<file path="src/rtl/fifo_ctrl_pkg.sv">
// Shared definitions for the stream-to-RAM FIFO controller.
//   - Default word and address widths, derived depth and count width.
//   - RAM port operation encoding used by the top-level arbiter.
//   - Read-issue helper: decides whether a read may be launched without
//     overflowing the 2-entry output buffer.
package fifo_ctrl_pkg;

    localparam int DATA_W_DEF = 32;
    localparam int ADDR_W_DEF = 8;
    localparam int DEPTH      = 2 ** ADDR_W_DEF;
    localparam int OB_DEPTH   = 2;
    localparam int CNT_W      = ADDR_W_DEF + 1;

    typedef enum logic [1:0] {
        OP_IDLE  = 2'd0,
        OP_WRITE = 2'd1,
        OP_READ  = 2'd2
    } ram_op_e;

    // Slots that will be occupied after this cycle's pop (buffered words plus
    // the word already in flight from the RAM) must leave room for one more.
    // Written as an addition on both sides so the pop never underflows.
    function automatic logic rd_slot_free(input logic [1:0] ob_cnt,
                                          input logic       rd_pend,
                                          input logic       pop);
        logic [2:0] used;
        logic [2:0] limit;
        used  = {1'b0, ob_cnt} + {2'b00, rd_pend};
        limit = 3'd1 + {2'b00, pop};
        return (used <= limit);
    endfunction

endpackage

</file>
<file path="src/rtl/ram_fifo_out_buf.sv">
// Two-entry output buffer fed by the RAM's registered read port.
//   clk, rst    : clock, synchronous active-high reset (occupancy only)
//   push        : RAM read data in push_data is valid this cycle
//   push_data   : word returned by the RAM
//   pop         : consumer takes the head word this cycle
//   head        : oldest buffered word (entry 0)
//   ob_cnt      : number of buffered words, 0..2
// A pop shifts entry 1 into entry 0; a same-cycle push lands at the tail
// left after that pop. The caller guarantees push never overflows.
module ram_fifo_out_buf
    import fifo_ctrl_pkg::*;
#(
    parameter int DATA_W = DATA_W_DEF
) (
    input  logic              clk,
    input  logic              rst,
    input  logic              push,
    input  logic [DATA_W-1:0] push_data,
    input  logic              pop,
    output logic [DATA_W-1:0] head,
    output logic [1:0]        ob_cnt
);

    logic [DATA_W-1:0] ob0_q, ob0_d;
    logic [DATA_W-1:0] ob1_q, ob1_d;
    logic [1:0]        ob_cnt_q, ob_cnt_d;
    logic [1:0]        tail;

    always_comb begin
        ob0_d    = ob0_q;
        ob1_d    = ob1_q;
        tail     = ob_cnt_q - {1'b0, pop};
        ob_cnt_d = ob_cnt_q - {1'b0, pop} + {1'b0, push};
        if (pop) begin
            ob0_d = ob1_q;
        end
        if (push) begin
            if (tail == 2'd0) begin
                ob0_d = push_data;
            end else begin
                ob1_d = push_data;
            end
        end
    end

    // Data entries carry no reset; only the occupancy is cleared.
    always_ff @(posedge clk) begin
        ob0_q <= ob0_d;
        ob1_q <= ob1_d;
        if (rst) begin
            ob_cnt_q <= 2'd0;
        end else begin
            ob_cnt_q <= ob_cnt_d;
        end
    end

    assign head   = ob0_q;
    assign ob_cnt = ob_cnt_q;

endmodule

</file>
<file path="src/rtl/ram_fifo_ctrl_32x256.sv">
// Stream-to-RAM FIFO controller driving the single port of a 32x256 RAM
// with 1-cycle registered read.
//   clk, rst         : clock, synchronous active-high reset
//   s_valid/s_ready  : input stream handshake, s_data input word
//   m_valid/m_ready  : output stream handshake, m_data head word
//   count            : words held (RAM + in-flight read + output buffer)
//   ram_we/ram_addr  : RAM port control, ram_din write data
//   ram_dout         : RAM read data, valid one cycle after the read address
// One RAM operation per cycle; reads win over writes so the output buffer
// stays fed and the output can sustain one word per cycle.
module ram_fifo_ctrl_32x256
    import fifo_ctrl_pkg::*;
#(
    parameter int DATA_W = DATA_W_DEF,
    parameter int ADDR_W = ADDR_W_DEF
) (
    input  logic              clk,
    input  logic              rst,
    input  logic              s_valid,
    output logic              s_ready,
    input  logic [DATA_W-1:0] s_data,
    output logic              m_valid,
    input  logic              m_ready,
    output logic [DATA_W-1:0] m_data,
    output logic [ADDR_W:0]   count,
    output logic              ram_we,
    output logic [ADDR_W-1:0] ram_addr,
    output logic [DATA_W-1:0] ram_din,
    input  logic [DATA_W-1:0] ram_dout
);

    localparam int MEM_CNT_W = ADDR_W + 1;
    localparam logic [MEM_CNT_W-1:0] MEM_FULL = MEM_CNT_W'(2 ** ADDR_W);

    logic [ADDR_W-1:0]    wr_ptr_q, wr_ptr_d;
    logic [ADDR_W-1:0]    rd_ptr_q, rd_ptr_d;
    logic [MEM_CNT_W-1:0] mem_cnt_q, mem_cnt_d;
    logic                 rd_pend_q, rd_pend_d;

    logic       pop;
    logic       rd_issue;
    logic       wr;
    logic [1:0] ob_cnt;
    ram_op_e    op;

    // Arbitration: a read is launched whenever the RAM holds data and the
    // output buffer will still have a free slot when that read returns.
    always_comb begin
        m_valid  = !rst && (ob_cnt != 2'd0);
        pop      = m_valid && m_ready;
        rd_issue = !rst && (mem_cnt_q != '0) && rd_slot_free(ob_cnt, rd_pend_q, pop);
        s_ready  = !rst && (mem_cnt_q != MEM_FULL) && !rd_issue;
        wr       = s_valid && s_ready;
        if (rd_issue) begin
            op = OP_READ;
        end else if (wr) begin
            op = OP_WRITE;
        end else begin
            op = OP_IDLE;
        end
    end

    // RAM port mux; idle cycles park the address on the read pointer.
    always_comb begin
        ram_we   = (op == OP_WRITE);
        ram_addr = (op == OP_WRITE) ? wr_ptr_q : rd_ptr_q;
        ram_din  = s_data;
    end

    always_comb begin
        wr_ptr_d  = wr_ptr_q;
        rd_ptr_d  = rd_ptr_q;
        mem_cnt_d = mem_cnt_q;
        rd_pend_d = 1'b0;
        if (op == OP_WRITE) begin
            wr_ptr_d  = wr_ptr_q + 1'b1;
            mem_cnt_d = mem_cnt_q + 1'b1;
        end else if (op == OP_READ) begin
            rd_ptr_d  = rd_ptr_q + 1'b1;
            mem_cnt_d = mem_cnt_q - 1'b1;
            rd_pend_d = 1'b1;
        end
    end

    always_ff @(posedge clk) begin
        if (rst) begin
            wr_ptr_q  <= '0;
            rd_ptr_q  <= '0;
            mem_cnt_q <= '0;
            rd_pend_q <= 1'b0;
        end else begin
            wr_ptr_q  <= wr_ptr_d;
            rd_ptr_q  <= rd_ptr_d;
            mem_cnt_q <= mem_cnt_d;
            rd_pend_q <= rd_pend_d;
        end
    end

    // The word read last cycle arrives now and is pushed into the buffer.
    ram_fifo_out_buf #(
        .DATA_W (DATA_W)
    ) u_out_buf (
        .clk       (clk),
        .rst       (rst),
        .push      (rd_pend_q),
        .push_data (ram_dout),
        .pop       (pop),
        .head      (m_data),
        .ob_cnt    (ob_cnt)
    );

    always_comb begin
        if (rst) begin
            count = '0;
        end else begin
            count = mem_cnt_q + MEM_CNT_W'(rd_pend_q) + MEM_CNT_W'(ob_cnt);
        end
    end

endmodule

</file>
<file path="config.mk">
export PLATFORM = ihp-sg13g2
export DESIGN_NAME = ram_fifo_ctrl_32x256
export DESIGN_NICKNAME = d
export VERILOG_FILES = /design/src/rtl/fifo_ctrl_pkg.sv /design/src/rtl/ram_fifo_out_buf.sv /design/src/rtl/ram_fifo_ctrl_32x256.sv
export SDC_FILE = /design/constraint.sdc
export NUM_CORES = 1
export LEC_CHECK = 0
export BUFFER_PORTS_ARGS = -buffer_cell sg13g2_buf_2
export CAP_MARGIN = 15
export CORE_ASPECT_RATIO = 1.75
export CORE_UTILIZATION = 48
export DETAILED_ROUTE_END_ITERATION = 8
export GPL_TIMING_DRIVEN = 0
export PLACE_DENSITY = 0.78
export SYNTH_ARGS = -nofsm -noshare
export SYNTH_HDL_FRONTEND = slang
export SYNTH_SLANG_ARGS = --single-unit
</file>
<file path="constraint.sdc">
create_clock -name clk -period 1.64 [get_ports clk]
set_clock_uncertainty 0.2 [all_clocks]
set_input_delay 0.164 -clock clk [delete_from_list [all_inputs] [get_ports clk]]
set_output_delay 0.164 -clock clk [all_outputs]
set_load 0.02 [all_outputs]
</file>
==> results of run 1 <==
==> placed cells by master, fill, tap and decap left out, types with 5 or more instances in the layout <==
cell,instances
dfrbpq_1,86
dfrbpq_2,6
nand2b_1,5
xor2_1,15
o21ai_1,9
and2_1,5
inv_1,11
tiehi,92
xnor2_1,10
buf_4,12
nor2_1,33
dlygate4sd3_1,33
nand4_1,12
nand2_2,5
nand3_1,20
a21oi_2,5
mux2_1,111
nor3_1,7
buf_1,69
nand2_1,10
buf_16,19
nor2_2,7
buf_8,19
buf_2,127
a21o_1,5
a21oi_1,8
a22oi_1,5
==> stage by stage <==
stage	cell area [sq um]	hold WS [ps]	setup slack, ps	setup TNS [ps]	total power (W)
finish	12800	40.6	-241	-3150	0.0106
global route	12800	25.5	-315	-5940	0.0110
CTS	12700	6.66	-315	-12450	0.0105
detailed placement	10900	110	-443	-24170	0.00798
global placement	10800	102	-50.6	-2110	0.00779
floorplan	9700	80.7	33.8	0	0.00699
==> worst min-delay path: stages <==
cell      delay, ps
buf_2            80
nand2b_1         80
nand2_1         100
a21oi_1          70
==> routing by layer <==
layer / wire length, um / part of all wire (%) / up-vias / global-route usage [%]
Metal5: 4 / 0.019 / - / 0
Metal4: 1740 / 8.1 / 2 / 1.42
Metal3: 7930 / 37 / 204 / 12.4
Metal2: 11700 / 55 / 1911 / 26.0
Metal1: - / - / 2147 / -
==> sequential cells by signal, indices dropped and copies added, names as in the netlist <==
register / count
u_out_buf.ob1_q: 32
u_out_buf.head: 32
wr_ptr_q: 8
rd_pend_q: 1
rd_ptr_q: 8
mem_cnt_q: 9
u_out_buf.ob_cnt: 2
==> worst min path at each step <==
stage,to,from,depth (start not counted),slack [ps]
after floorplan,wr_ptr_q[6]$_SDFFE_PP0P_,wr_ptr_q[6]$_SDFFE_PP0P_,1,80
after global placement,rd_ptr_q[5]$_SDFFE_PP0P_,rd_ptr_q[5]$_SDFFE_PP0P_,1,100
after detailed placement,u_out_buf.ob1_q[27]$_DFFE_PP_,u_out_buf.ob1_q[27]$_DFFE_PP_,1,110
after CTS,mem_cnt_q[5]$_SDFFE_PP0P_,rst,4,7
after global routing,mem_cnt_q[5]$_SDFFE_PP0P_,rst,4,30
final,u_out_buf.ob_cnt[1]$_SDFF_PP0_,m_ready,4,40
==> what timing repair did <==
item                                    in CTS  in global routing
hold buffers                                33                  0
endpoints found under the hold margin       65                  0
resized for setup                           55                 35
pin swaps                                   10                 21
setup buffers                               24                 17
endpoints found under the setup margin      99                104
==> cells in the mapped netlist <==
master / instances / share of area [%]
dfrbpq_1: 92 / 50
a21oi_1: 12 / 1.2
inv_1: 10 / 0.60
a22oi_1: 5 / 0.60
nor2b_1: 5 / 0.50
a21oi_2: 1 / 0.16
buf_4: 6 / 0.96
a21o_1: 5 / 0.70
tiehi: 1 / 0.080
buf_8: 11 / 2.9
inv_2: 2 / 0.16
nor2_2: 1 / 0.12
and2_1: 7 / 0.70
nor2_1: 39 / 3.1
xnor2_1: 10 / 1.6
nor3_2: 1 / 0.18
and3_1: 1 / 0.14
nor3_1: 7 / 0.70
or4_2: 1 / 0.18
mux2_1: 111 / 22
buf_1: 42 / 3.4
nor4_1: 2 / 0.24
nand3b_1: 1 / 0.14
nand3_1: 20 / 2.0
nand2b_1: 6 / 0.60
xor2_1: 15 / 2.4
buf_2: 4 / 0.40
or4_1: 3 / 0.48
nand2_2: 1 / 0.12
o21ai_1: 9 / 0.90
nand4_1: 12 / 1.4
nand2_1: 14 / 1.1
==> kinds of logic after synthesis <==
family	Yosys count	share of synthesized area (%)
simple gates	121	11.8
mux	111	22.3
buf+inv	75	8.37
flops	92	49.9
compound gates	32	3.57
other cells	1	0.0803
xor+xnor	25	4.01
==> power by group through the flow <==
stage / Clock [W] / Sequential (W) / Combinational, W
final: 0.00215 / 0.00469 / 0.00378
after global routing: 0.00227 / 0.00475 / 0.00403
after global placement: 0 / 0.00463 / 0.00316
after floorplan: 0 / 0.00479 / 0.00220
after detailed placement: 0 / 0.00467 / 0.00331
after CTS: 0.00219 / 0.00467 / 0.00361
==> cell type report <==
type / instances / share of cell area [%]
sequential: 92 / 35.3
multi-input combinational: 289 / 30.0
timing repair buffer: 206 / 18.3
clock buffer: 17 / 5.85
tie: 92 / 5.22
buffer: 56 / 4.55
inverter: 12 / 0.609
clock inverter: 4 / 0.170
==> results, run 1 <==
- The worst-case headroom to the max-slew limit is 84.1%.
- The core region is 18,300 sq um.
- Sequential elements use 49.9% of the synthesized area.
- For this run, the number of Yosys warnings is 1.
- Dividing the detail-routed wire length by the instance count gives 27.9 um.
- The number of filler instances in the final layout is 808.
- The wire length after detailed routing is 21.4 mm.
- The reported leakage power is 460 nW.
- The flow ran to the end, but the final reports show violations.
- The total number of vias is 4,264.
- The combinational group share of total power is 35.6%.
- The first detailed-routing pass ran for 4 iterations.
- The worst setup path is launched from a flip-flop.
- The critical path required time is 1280 ps.
- On the critical path the largest part of the delay comes from simple AND/OR/NAND/NOR gates.
- The weighted congestion at the end of routability-driven global placement is 0.659.
- The post-route antenna net violation count is 0.
- The number of top-level pins is 152.
- The total overflow left after global routing is 0.
- The multi-input combinational cells in the finished layout cover a total of 3840 sq um.
- For this design the ratio of total power to cell area is 829 nW/um^2.
- Derived from the worst setup path, the maximum achievable clock frequency is 532 MHz.
- In this run the register-to-register setup slack is -120 ps.
- The area growth from synthesis to layout is 41.6%.
- Traced cell by cell, the critical path runs through buf_16 -> or4_1 -> nor2_2 -> buf_2 -> a21oi_2 -> nand2_2 -> buf_16 -> mux2_1 -> buf_8.
- Dividing the detail-routed via count by the number of cells gives 5.55.
- The checks that failed: max-fanout violations, negative setup slack.
- For the worst setup path, the data arrival time is 1520 ps.
- The initial antenna violation count was 0.
- The clock tree from TritonCTS is done.
- On the worst path, the slowest cell contributes a delay of 240 ps.
- The antenna cell count is 0.
- The worst hold-check path type is in2reg.
- In the routed design, unresolved DRC markers number 0.
- The capture point of the worst path is ram_addr[7].
- The smallest setup slack after layout is -241 ps.
- The pin count of the biggest net entering global routing is 17.
- The cell type with the highest occurrence count on the critical path is buf_16.
- On the critical path, the stage with the largest delay is an instance of or4_1.
- Buffers inserted during clock tree synthesis total 17.
- The die area is 30,000 sq um.
- The first global-routing pass estimated 31.8 mm of wire.
- The net load switching power is 0.00274 W.
- After floorplanning, the core was divided into 47 placement rows.
- Clock tree synthesis selected as its root buffer the cell buf_8.
- Max-cap violations in this run came to 0.
- The total global routing track utilization is 9.51%.
- The sequential group share of total power is 44.1%.
- The post-synthesis cell area is 9040 sq um.
- The maximum resistive drop on vdd is 11.3 mV.
- The clock-pin slew on the worst setup and hold paths is 30 ps.
- The number of I/O port buffers is 119.
- In this run the worst path has a maximum fanout of 8.
- The final cell count without fillers is 768.
- In the final design database the tool counted 834 nets.
- The fraction of power spent switching nets is 25.8%.
- At the pin with the least slew margin, the transition time is 400 ps.
- The worst reg2reg path endpoint is rd_ptr_q[5]$_SDFFE_PP0P_.
- The number of buffers and inverters on the critical path is 4.
- Synthesis handed over a netlist of 457 instances.
- The final core utilization is 69.8%.
- The kind of critical path is reg2out.
- After layout, the minimum clock period comes to 1880 ps.
- The relative contribution of the clock network to total power is 20.3%.
- In this run the critical register-to-register path is launched from rd_pend_q$_SDFF_PP0_.
- Of the available clock period, the critical path in the final layout requires 115%.
- The fraction of final layout cells sized beyond drive strength 1 is 27.5%.
- The number of placed instances with taps included is 687.
- The source-to-sink clock delay at the later pin of the worst-skew pair is 290 ps.
- The worst reg2reg path depth is 11.
- The number of synthesized register bits is 92.
- The number of DRC violations after detailed-routing iteration 0 is 268.
- The via count of the first global-routing pass is 4,376.
- The netlist uses 32 different library cells.
- The final-report max-slew violation count is 0.
- The number of max-fanout violations in the final report is 1.
- Detailed placement ended at an HPWL of 15.6 mm.
- The clock net in this run drives a total of 92 sinks.
- The starting density of the core is 49.3%.
- The internal portion of the total power is 0.00788 W.
- Counting buffers and inverters, the worst setup path is 9 cells deep.
- The horizontal die dimension is 139 um.
- The final number of hold-violating endpoints is 0.
- The endpoint kind of the worst setup timing path is a primary output.
- The critical path starts at mem_cnt_q[3]$_SDFFE_PP0P_.
- Setup repair after global routing could not meet its margin everywhere.
- Setup violations remaining at the end of the flow were counted as 30.
- The maximum clock insertion buffer count is 2.
- The number of well-tap cells placed is 0.
- The average footprint of a synthesized cell is 19.8 sq um.
- The area taken by flip-flops and latches is 4520 sq um.
- The die boundary height is 217 um.
- The H-tree depth reported by CTS is 4.
(Power assumes the default switching activity.)
==> run 2: changes to the inputs <==
ABC_CLOCK_PERIOD_IN_PS = 1640   (was unset)
CORE_UTILIZATION = 49   (was 48)
PLACE_DENSITY = 0.79   (was 0.78)
SKIP_LAST_GASP = 1   (was unset)
SYNTH_HIERARCHICAL = 1   (was unset)
==> run 2 against run 1 <==
Effect of this change:
- the flow still finishes with violations (max-fanout violations, negative setup slack)
- total power is 5.5% higher
- sequential power is 0.9% higher
- maximum frequency is 2.4% lower
- die area is 0.57% lower
- flip-flop and latch count stayed put
- register-to-register slack hardly changed
- global-route usage is 0.10 points lower
- setup slack worse by 46 ps
- via count is 1.3% higher
- highest routed layer is now Metal4
==> results, run 2 <==
- Status: complete, but fails checks (unchanged).
- Violations in the final reports: max-fanout violations, negative setup slack (unchanged).
- The warning count from the yosys run came to 4 (was 1).
- The number of filler instances in the final layout is 753 (was 808).
- The measured slew at the worst slew-check pin is 277 ps (was 400 ps).
- The time the final worst path needs with I/O delays and setup is 1930 ps (was 1880 ps).
- The endpoint kind of the worst setup timing path is a primary output (unchanged).
- The share of synthesized area occupied by flip-flops and latches came to 49.2% (was 49.9%).
- The worst min-delay path startpoint is rst (was m_ready).
- The fraction of power spent switching nets is 25.7% (was 25.8%).
- The final core utilization is 73.2% (was 69.8%).
- The total negative slack came to -5840 ps (was -3150 ps).
- Leading cell types in the layout, fill and taps excluded: 129 x buf_2, 101 x mux2_1, 92 x tiehi (was 127 x buf_2, 111 x mux2_1, 92 x tiehi).
- The die area is 29,900 sq um (was 30,000 sq um).
- The clock tree from TritonCTS is done (unchanged).
- The fraction of final layout cells sized beyond drive strength 1 came to 29.4% (was 27.5%).
- Top cells by area in the synthesized netlist: dfrbpq_1 49%, mux2_1 20%, buf_1 3.0%, xnor2_1 2.5%, nor2_1 2.5% (was dfrbpq_1 50%, mux2_1 22%, buf_1 3.4%, nor2_1 3.1%, buf_8 2.9%).
- The combinational group share of total power is 38.5% (was 35.6%).
- The library cell occupying the most area in the post-synthesis netlist is dfrbpq_1 (unchanged).
- The wire length per cell after detailed routing is 26.4 um (was 27.9 um).
- The total power density per cell area came to 839 nW/um^2 (was 829 nW/um^2).
- The root buffer cell is buf_8 (unchanged).
- The reported leakage power is 437 nW (was 460 nW).
- The final layout net count came to 858 (was 834).
- The detailed placer's ending HPWL is 14.9 mm (was 15.6 mm).
- The sink count of the clock tree is 92 (unchanged).
- The global route total overflow is 0 (unchanged).
- The post-synthesis cell area is 9160 sq um (was 9040 sq um).
- The area taken by flip-flops and latches came to 4520 sq um (about the same).
- The relative contribution of the clock network to total power is 19.3% (was 20.3%).
- The worst reg2reg path endpoint is mem_cnt_q[5]$_SDFFE_PP0P_ (was rd_ptr_q[5]$_SDFFE_PP0P_).
- The number of I/O port buffers is 119 (unchanged).
- The first-pass GRT wire length is 31.0 mm (was 31.8 mm).
- The number of placement rows is 47 (unchanged).
- The most common library cell in the layout ignoring fill and taps is buf_2 (unchanged).
- The pin count of the biggest net entering global routing is 17 (unchanged).
- The area taken by multi-input logic gates was 3920 sq um (was 3840 sq um).
- The total of endpoints with negative setup slack in the final report is 78 (was 30).
- The core box area was 18,200 sq um (was 18,300 sq um).
- The kind of critical path was reg2out (unchanged).
- The total global routing track utilization came to 9.40% (was 9.51%).
- The initial antenna violation count is 0 (unchanged).
- The number of max-fanout violations in the final report was 1 (unchanged).
- The minimum setup slack among reg-to-reg paths is -130 ps (was -120 ps).
- The final-report max-slew violation count is 0 (unchanged).
- The number of DRC violations after detailed routing is 0 (unchanged).
- The startpoint of the worst register-to-register path is mem_cnt_q[2]$_SDFFE_PP0P_ (was rd_pend_q$_SDFF_PP0_).
- The area added between synthesis and finish is 45.8% (was 41.6%).
- The portion of synthesized cell area occupied by the leading cell type was 49.2% (was 49.9%).
- The maximum resistive drop on vdd is 9.48 mV (was 11.3 mV).
- The post-synthesis instance total is 451 (was 457).
- The final number of hold-violating endpoints is 0 (unchanged).
- The sequential group share of total power is 42.2% (was 44.1%).
- The endpoint of the worst hold-timing path is mem_cnt_q[4]$_SDFFE_PP0P_ (was u_out_buf.ob_cnt[1]$_SDFF_PP0_).
- The worst hold-check path type is in2reg (unchanged).
- The horizontal die dimension is 138 um (was 139 um).
- The net load switching power is 0.00288 W (was 0.00274 W).
- The weighted congestion at the end of routability-driven global placement came to 0.641 (was 0.659).
- The number of top-level pins is 152 (unchanged).
- The number of synthesized register bits came to 92 (unchanged).
- The maximum clock insertion buffer count is 2 (unchanged).
- The post-route antenna net violation count is 0 (unchanged).
- The number of well-tap cells placed is 0 (unchanged).
- The endpoint arrival time on the critical path is 1560 ps (was 1520 ps).
- The critical path required time is 1280 ps (about the same).
- The max capacitance violation total is 0 (unchanged).
- The worst reg2reg path depth is 9 (was 11).
- The source-to-sink clock delay at the later pin of the worst-skew pair was 290 ps (about the same).
- The critical path startpoint category is a flip-flop (unchanged).
- The total number of vias is 4,321 (was 4,264).
- The leading cell type by number of instances after synthesis is mux2_1 (unchanged).
- The ratio of routed vias to standard cells is 5.46 (was 5.55).
- The number of buffers created by CTS is 17 (unchanged).
- The maximum clock rate is 519 MHz (was 532 MHz).
- The die boundary height was 216 um (was 217 um).
- The most frequently used flop master after synthesis was dfrbpq_1 (unchanged).
- The smallest setup slack after layout is -287 ps (was -241 ps).
- The iteration count of the initial detailed-routing pass is 4 (unchanged).
- The maximum fanout count along the critical path was 8 (unchanged).
- RSZ-0062 raised after global routing: true (unchanged).
- The antenna cell count was 0 (unchanged).
- The starting density of the core is 50.2% (was 49.3%).
- The worst-case headroom to the max-slew limit is 89.0% (was 84.1%).
- The cell internal power dissipation is 0.00833 W (was 0.00788 W).
- The share of the clock period used by the worst path is 117% (was 115%).
- The clock-pin slew on the worst setup and hold paths is 30 ps (about the same).
- The via count of the first global-routing pass came to 4,359 (was 4,376).
- The average footprint of a synthesized cell is 20.3 sq um (was 19.8 sq um).
- The cell count of the worst hold path is 4 (unchanged).
- Top cells by instance count after synthesis: 101 x mux2_1, 92 x dfrbpq_1, 38 x buf_1 (was 111 x mux2_1, 92 x dfrbpq_1, 42 x buf_1).
- The number of distinct library cells after synthesis came to 39 (was 32).
- The wire length after detailed routing is 20.9 mm (was 21.4 mm).
- The number of DRC violations after detailed-routing iteration 0 is 268 (unchanged).
- The H-tree depth reported by CTS is 4 (unchanged).
[run 2: cell types whose count changed in the layout (fill, tap and decap cells not counted), moves of 7 or more]
cell	before	now
buf_1	69	81
mux2_1	111	101
mux2_2	0	7
nand3_1	20	11
o21ai_1	9	18
[run 2: cell families (layout without fill, tap and decap cells)]
family / Yosys count / after routing / share of synthesized area (%)
xor+xnor: 25 / 25 / 3.96
compound gates: 39 / 39 / 4.14
mux: 108 / 108 / 21.5
buf+inv: 67 / 318 / 8.77
other cells: 2 / 92 / 0.158
flops: 92 / 92 / 49.2
simple gates: 118 / 118 / 12.2
[run 2: worst max path at each step]
stage	from	end	slack, ps	cells past startpoint
after floorplan	u_out_buf/ob_cnt[1]$_SDFF_PP0_	u_out_buf/ob1_q[10]$_DFFE_PP_	9	9
after global placement	mem_cnt_q[2]$_SDFFE_PP0P_	ram_addr[7]	-180	8
after detailed placement	u_out_buf/ob_cnt[1]$_SDFF_PP0_	u_out_buf/ob1_q[9]$_DFFE_PP_	-380	11
after CTS	rd_pend_q$_SDFF_PP0_	ram_addr[7]	-240	10
after global routing	rd_pend_q$_SDFF_PP0_	ram_addr[7]	-360	9
final	mem_cnt_q[3]$_SDFFE_PP0P_	ram_addr[0]	-290	10
[run 2: power groups by stage]
stage               Sequential (W)  Clock (W)  Combinational (W)
CTS                        0.00472    0.00220            0.00404
detailed placement         0.00472          0            0.00358
floorplan                  0.00486          0            0.00246
finish                     0.00473    0.00216            0.00432
global route               0.00479    0.00227            0.00461
global placement           0.00470          0            0.00342
[run 2: metal layers]
| metal | GRT usage (%) | vias up | wire length, um |
|---|---|---|---|
| Metal5 | 0 | - | 0 |
| Metal3 | 12.0 | 173 | 7480 |
| Metal2 | 26.7 | 1947 | 12200 |
| Metal4 | 1.17 | 0 | 1280 |
| Metal1 | - | 2201 | - |
[run 2: what timing repair did]
action / in CTS / in global routing
setup buffers: 45 / 32
cloned: 0 / 0
hold buffers: 35 / 0
endpoints found under the hold margin: 67 / 0
endpoints found under the setup margin: 103 / 100
pin swaps: 24 / 35
gates resized for setup: 66 / 44
[run 2: worst max-delay path: stages, from the launching register on]
cell	delay [ps]
dfrbpq_2	200
buf_16	80
nor4_2	200
a221oi_1	160
buf_4	120
nor2_2	80
buf_8	110
inv_8	30
buf_1	60
o21ai_1	100
buf_2	120
[run 2: area by class of cell]
class | count | share of cell area [%]
flip-flops and latches | 92 | 33.9
multi-input cells | 290 | 29.4
repair buffers | 234 | 20.6
inverters | 11 | 0.625
plain buffers | 52 | 4.82
tie cells | 92 | 5.00
clock inverters | 4 | 0.163
clock buffers | 17 | 5.61
[run 2: per-stage QoR]
step | setup slack [ps] | instances | power, W | instance area, sq um | hold WS, ps
floorplan | 8.72 | 541 | 0.00732 | 9810 | 19.9
global placement | -177 | 660 | 0.00812 | 10900 | 108
detailed placement | -381 | 679 | 0.00831 | 11000 | 111
CTS | -242 | 770 | 0.0110 | 13000 | 23.8
global route | -356 | 792 | 0.0117 | 13400 | 26.4
finish | -287 | 792 | 0.0112 | 13400 | 42.1
==> run 3: changes to the inputs <==
CORE_UTILIZATION = 48   (was 49)
PLACE_DENSITY = 0.78   (was 0.79)
SYNTH_HIERARCHICAL = unset   (was 1)
==> run 3 against run 2 <==
Effect of this change:
- the run still ends with max-fanout violations, negative setup slack unresolved
- critical path depth is 1 lower
- setup slack better by 43 ps
- die area is 0.58% higher
- routed wire length is 2.2% higher
- first-iteration DRC count is 5.6% lower
- sequential power is 0.8% lower
- flip-flop and latch count stayed put
- core utilization is 3.4 points lower
- count of clock-buffer cells in the layout stayed put
- clock power hardly changed
- critical path type unchanged
- critical endpoint is now ram_addr[7]
- largest cell class unchanged
==> results, run 3 (same netlist as run 1, synthesis figures left out) <==
- The pin count of the biggest net entering global routing is 17 (unchanged).
- The sink count of the clock tree is 92 (unchanged).
- The critical path required time is 1280 ps (about the same).
- The total of endpoints with negative setup slack in the final report is 30 (was 78).
- The minimum setup slack among reg-to-reg paths came to -130 ps (about the same).
- The maximum fanout count along the critical path is 8 (unchanged).
- The horizontal die dimension came to 139 um (was 138 um).
- The final layout net count came to 834 (was 858).
- The share of the clock period used by the worst path is 115% (was 117%).
- The global route total overflow was 0 (unchanged).
- The endpoint arrival time on the critical path came to 1520 ps (was 1560 ps).
- The starting density of the core was 49.3% (was 50.2%).
- The maximum clock rate is 531 MHz (was 519 MHz).
- The time the final worst path needs with I/O delays and setup is 1880 ps (was 1930 ps).
- The critical path startpoint category is a flip-flop (unchanged).
- The maximum resistive drop on vdd is 11.4 mV (was 9.48 mV).
- The cell count of the worst hold path is 4 (unchanged).
- The number of max-fanout violations in the final report is 1 (unchanged).
- The number of placement rows is 47 (unchanged).
- Violations in the final reports: max-fanout violations, negative setup slack (unchanged).
- The number of well-tap cells placed was 0 (unchanged).
- The die boundary height is 217 um (was 216 um).
- The H-tree depth reported by CTS was 4 (unchanged).
- The first-pass GRT wire length is 31.8 mm (was 31.0 mm).
- The number of DRC violations after detailed routing was 0 (unchanged).
- The antenna cell count was 0 (unchanged).
- The number of placed instances with taps included is 687 (was 679).
- Status: complete, but fails checks (unchanged).
- The number of top-level pins is 152 (unchanged).
- The total power density per cell area is 830 nW/um^2 (was 839 nW/um^2).
- The wire length after detailed routing is 21.4 mm (was 20.9 mm).
- The number of DRC violations after detailed-routing iteration 0 was 253 (was 268).
- The reported leakage power is 460 nW (was 437 nW).
- RSZ-0062 raised after global routing: true (unchanged).
- The weighted congestion at the end of routability-driven global placement was 0.659 (was 0.641).
- The number of buffers created by CTS is 17 (unchanged).
- The detailed placer's ending HPWL is 15.6 mm (was 14.9 mm).
- The initial antenna violation count is 0 (unchanged).
- The via count of the first global-routing pass is 4,376 (was 4,359).
- The endpoint kind of the worst setup timing path was a primary output (unchanged).
- The wire length per cell after detailed routing is 27.9 um (was 26.4 um).
- The startpoint of the worst register-to-register path is rd_pend_q$_SDFF_PP0_ (was mem_cnt_q[2]$_SDFFE_PP0P_).
- The kind of critical path is reg2out (unchanged).
- The area added between synthesis and finish is 41.5% (was 45.8%).
- The worst reg2reg path endpoint is rd_ptr_q[5]$_SDFFE_PP0P_ (was mem_cnt_q[5]$_SDFFE_PP0P_).
- The final number of hold-violating endpoints was 0 (unchanged).
- The endpoint of the worst hold-timing path is u_out_buf.ob_cnt[1]$_SDFF_PP0_ (was mem_cnt_q[4]$_SDFFE_PP0P_).
- The final-report max-slew violation count came to 0 (unchanged).
- The worst-case headroom to the max-slew limit is 84.4% (was 89.0%).
- The source-to-sink clock delay at the later pin of the worst-skew pair is 290 ps (about the same).
- The clock-pin slew on the worst setup and hold paths is 30 ps (about the same).
- The measured slew at the worst slew-check pin is 391 ps (was 277 ps).
- Leading cell types in the layout, fill and taps excluded: 127 x buf_2, 111 x mux2_1, 92 x tiehi (was 129 x buf_2, 101 x mux2_1, 92 x tiehi).
- The post-route antenna net violation count came to 0 (unchanged).
- The clock tree from TritonCTS was done (unchanged).
- The total number of vias came to 4,251 (was 4,321).
- The maximum clock insertion buffer count came to 2 (unchanged).
- The worst min-delay path startpoint is m_ready (was rst).
- The final core utilization came to 69.8% (was 73.2%).
- The worst reg2reg path depth was 11 (was 9).
- The total global routing track utilization came to 9.51% (was 9.40%).
- The worst hold-check path type is in2reg (unchanged).
- The smallest setup slack after layout came to -244 ps (was -287 ps).
- The number of I/O port buffers is 119 (unchanged).
- The ratio of routed vias to standard cells is 5.54 (was 5.46).
- The max capacitance violation total is 0 (unchanged).
- The core box area came to 18,300 sq um (was 18,200 sq um).
- The most common library cell in the layout ignoring fill and taps is buf_2 (unchanged).
- The number of filler instances in the final layout is 811 (was 753).
- The fraction of final layout cells sized beyond drive strength 1 is 27.5% (was 29.4%).
- The iteration count of the initial detailed-routing pass is 4 (unchanged).
- The die area is 30,000 sq um (was 29,900 sq um).
- The root buffer cell is buf_8 (unchanged).
- The final cell count without fillers is 768 (was 792).
-- run 3: critical path, cell delays in order (launching register included) --
cell	delay [ps]
dfrbpq_2	200
buf_16	80
or4_1	250
nor2_2	90
buf_2	100
a21oi_2	70
nand2_2	70
buf_16	90
mux2_1	180
buf_8	90
-- run 3: cell type report --
cell class / count / area [sq um] / area share (%)
buffer: 56 / 582 / 4.55
clock buffer: 17 / 749 / 5.86
clock inverter: 4 / 21.8 / 0.170
inverter: 12 / 78.0 / 0.610
multi-input combinational: 289 / 3840 / 30.0
sequential: 92 / 4520 / 35.3
tie: 92 / 668 / 5.22
timing repair buffer: 206 / 2340 / 18.3
-- run 3: per-layer routing --
layer | GRT usage, % | routed length, um | up-vias | share of wire [%]
Metal1 | - | - | 2149 | -
Metal2 | 26.0 | 11800 | 1924 | 55
Metal3 | 12.4 | 7990 | 178 | 37
Metal4 | 1.42 | 1630 | 0 | 7.6
Metal5 | 0 | 0 | - | 0
-- run 3: worst max-delay path by stage --
| stage | endpoint | startpoint | slack, ps | depth (start not counted) |
|---|---|---|---|---|
| floorplan | ram_addr[0] | mem_cnt_q[6]$_SDFFE_PP0P_ | 30 | 10 |
| finish | ram_addr[7] | mem_cnt_q[3]$_SDFFE_PP0P_ | -240 | 9 |
| global route | ram_addr[7] | mem_cnt_q[3]$_SDFFE_PP0P_ | -310 | 9 |
| CTS | ram_addr[7] | mem_cnt_q[0]$_SDFFE_PP0P_ | -310 | 10 |
| global placement | u_out_buf.ob1_q[22]$_DFFE_PP_ | u_out_buf.ob_cnt[1]$_SDFF_PP0_ | -50 | 9 |
| detailed placement | ram_addr[7] | mem_cnt_q[0]$_SDFFE_PP0P_ | -440 | 11 |
-- run 3: stage by stage --
step                      TNS, ps  power [W]  setup slack (ps)  hold slack (ps)  cell area, sq um
after global routing        -5950     0.0110              -315             25.5             12800
after global placement      -2110    0.00779             -50.6              102             10800
after CTS                  -12450     0.0105              -315             6.66             12700
final                       -3340     0.0106              -244             43.3             12800
after detailed placement   -24170    0.00798              -443              110             10900
after floorplan                 0    0.00699              33.8             80.7              9700
-- run 3: repair_timing --
item / 4_1_cts / 5_1_grt
gates cloned: 0 / 0
hold endpoints to repair: 65 / 0
gates resized for setup: 55 / 34
setup buffers: 24 / 17
pin swaps: 10 / 21
setup endpoints to repair: 99 / 104
hold buffers: 33 / 0
-- run 3: power by group --
group	switching (W)	internal, W	total, W
Sequential	0.000362	0.00432	0.00469
Clock	0.000689	0.00146	0.00215
Combinational	0.00169	0.00208	0.00377
Total	0.00274	0.00787	0.0106
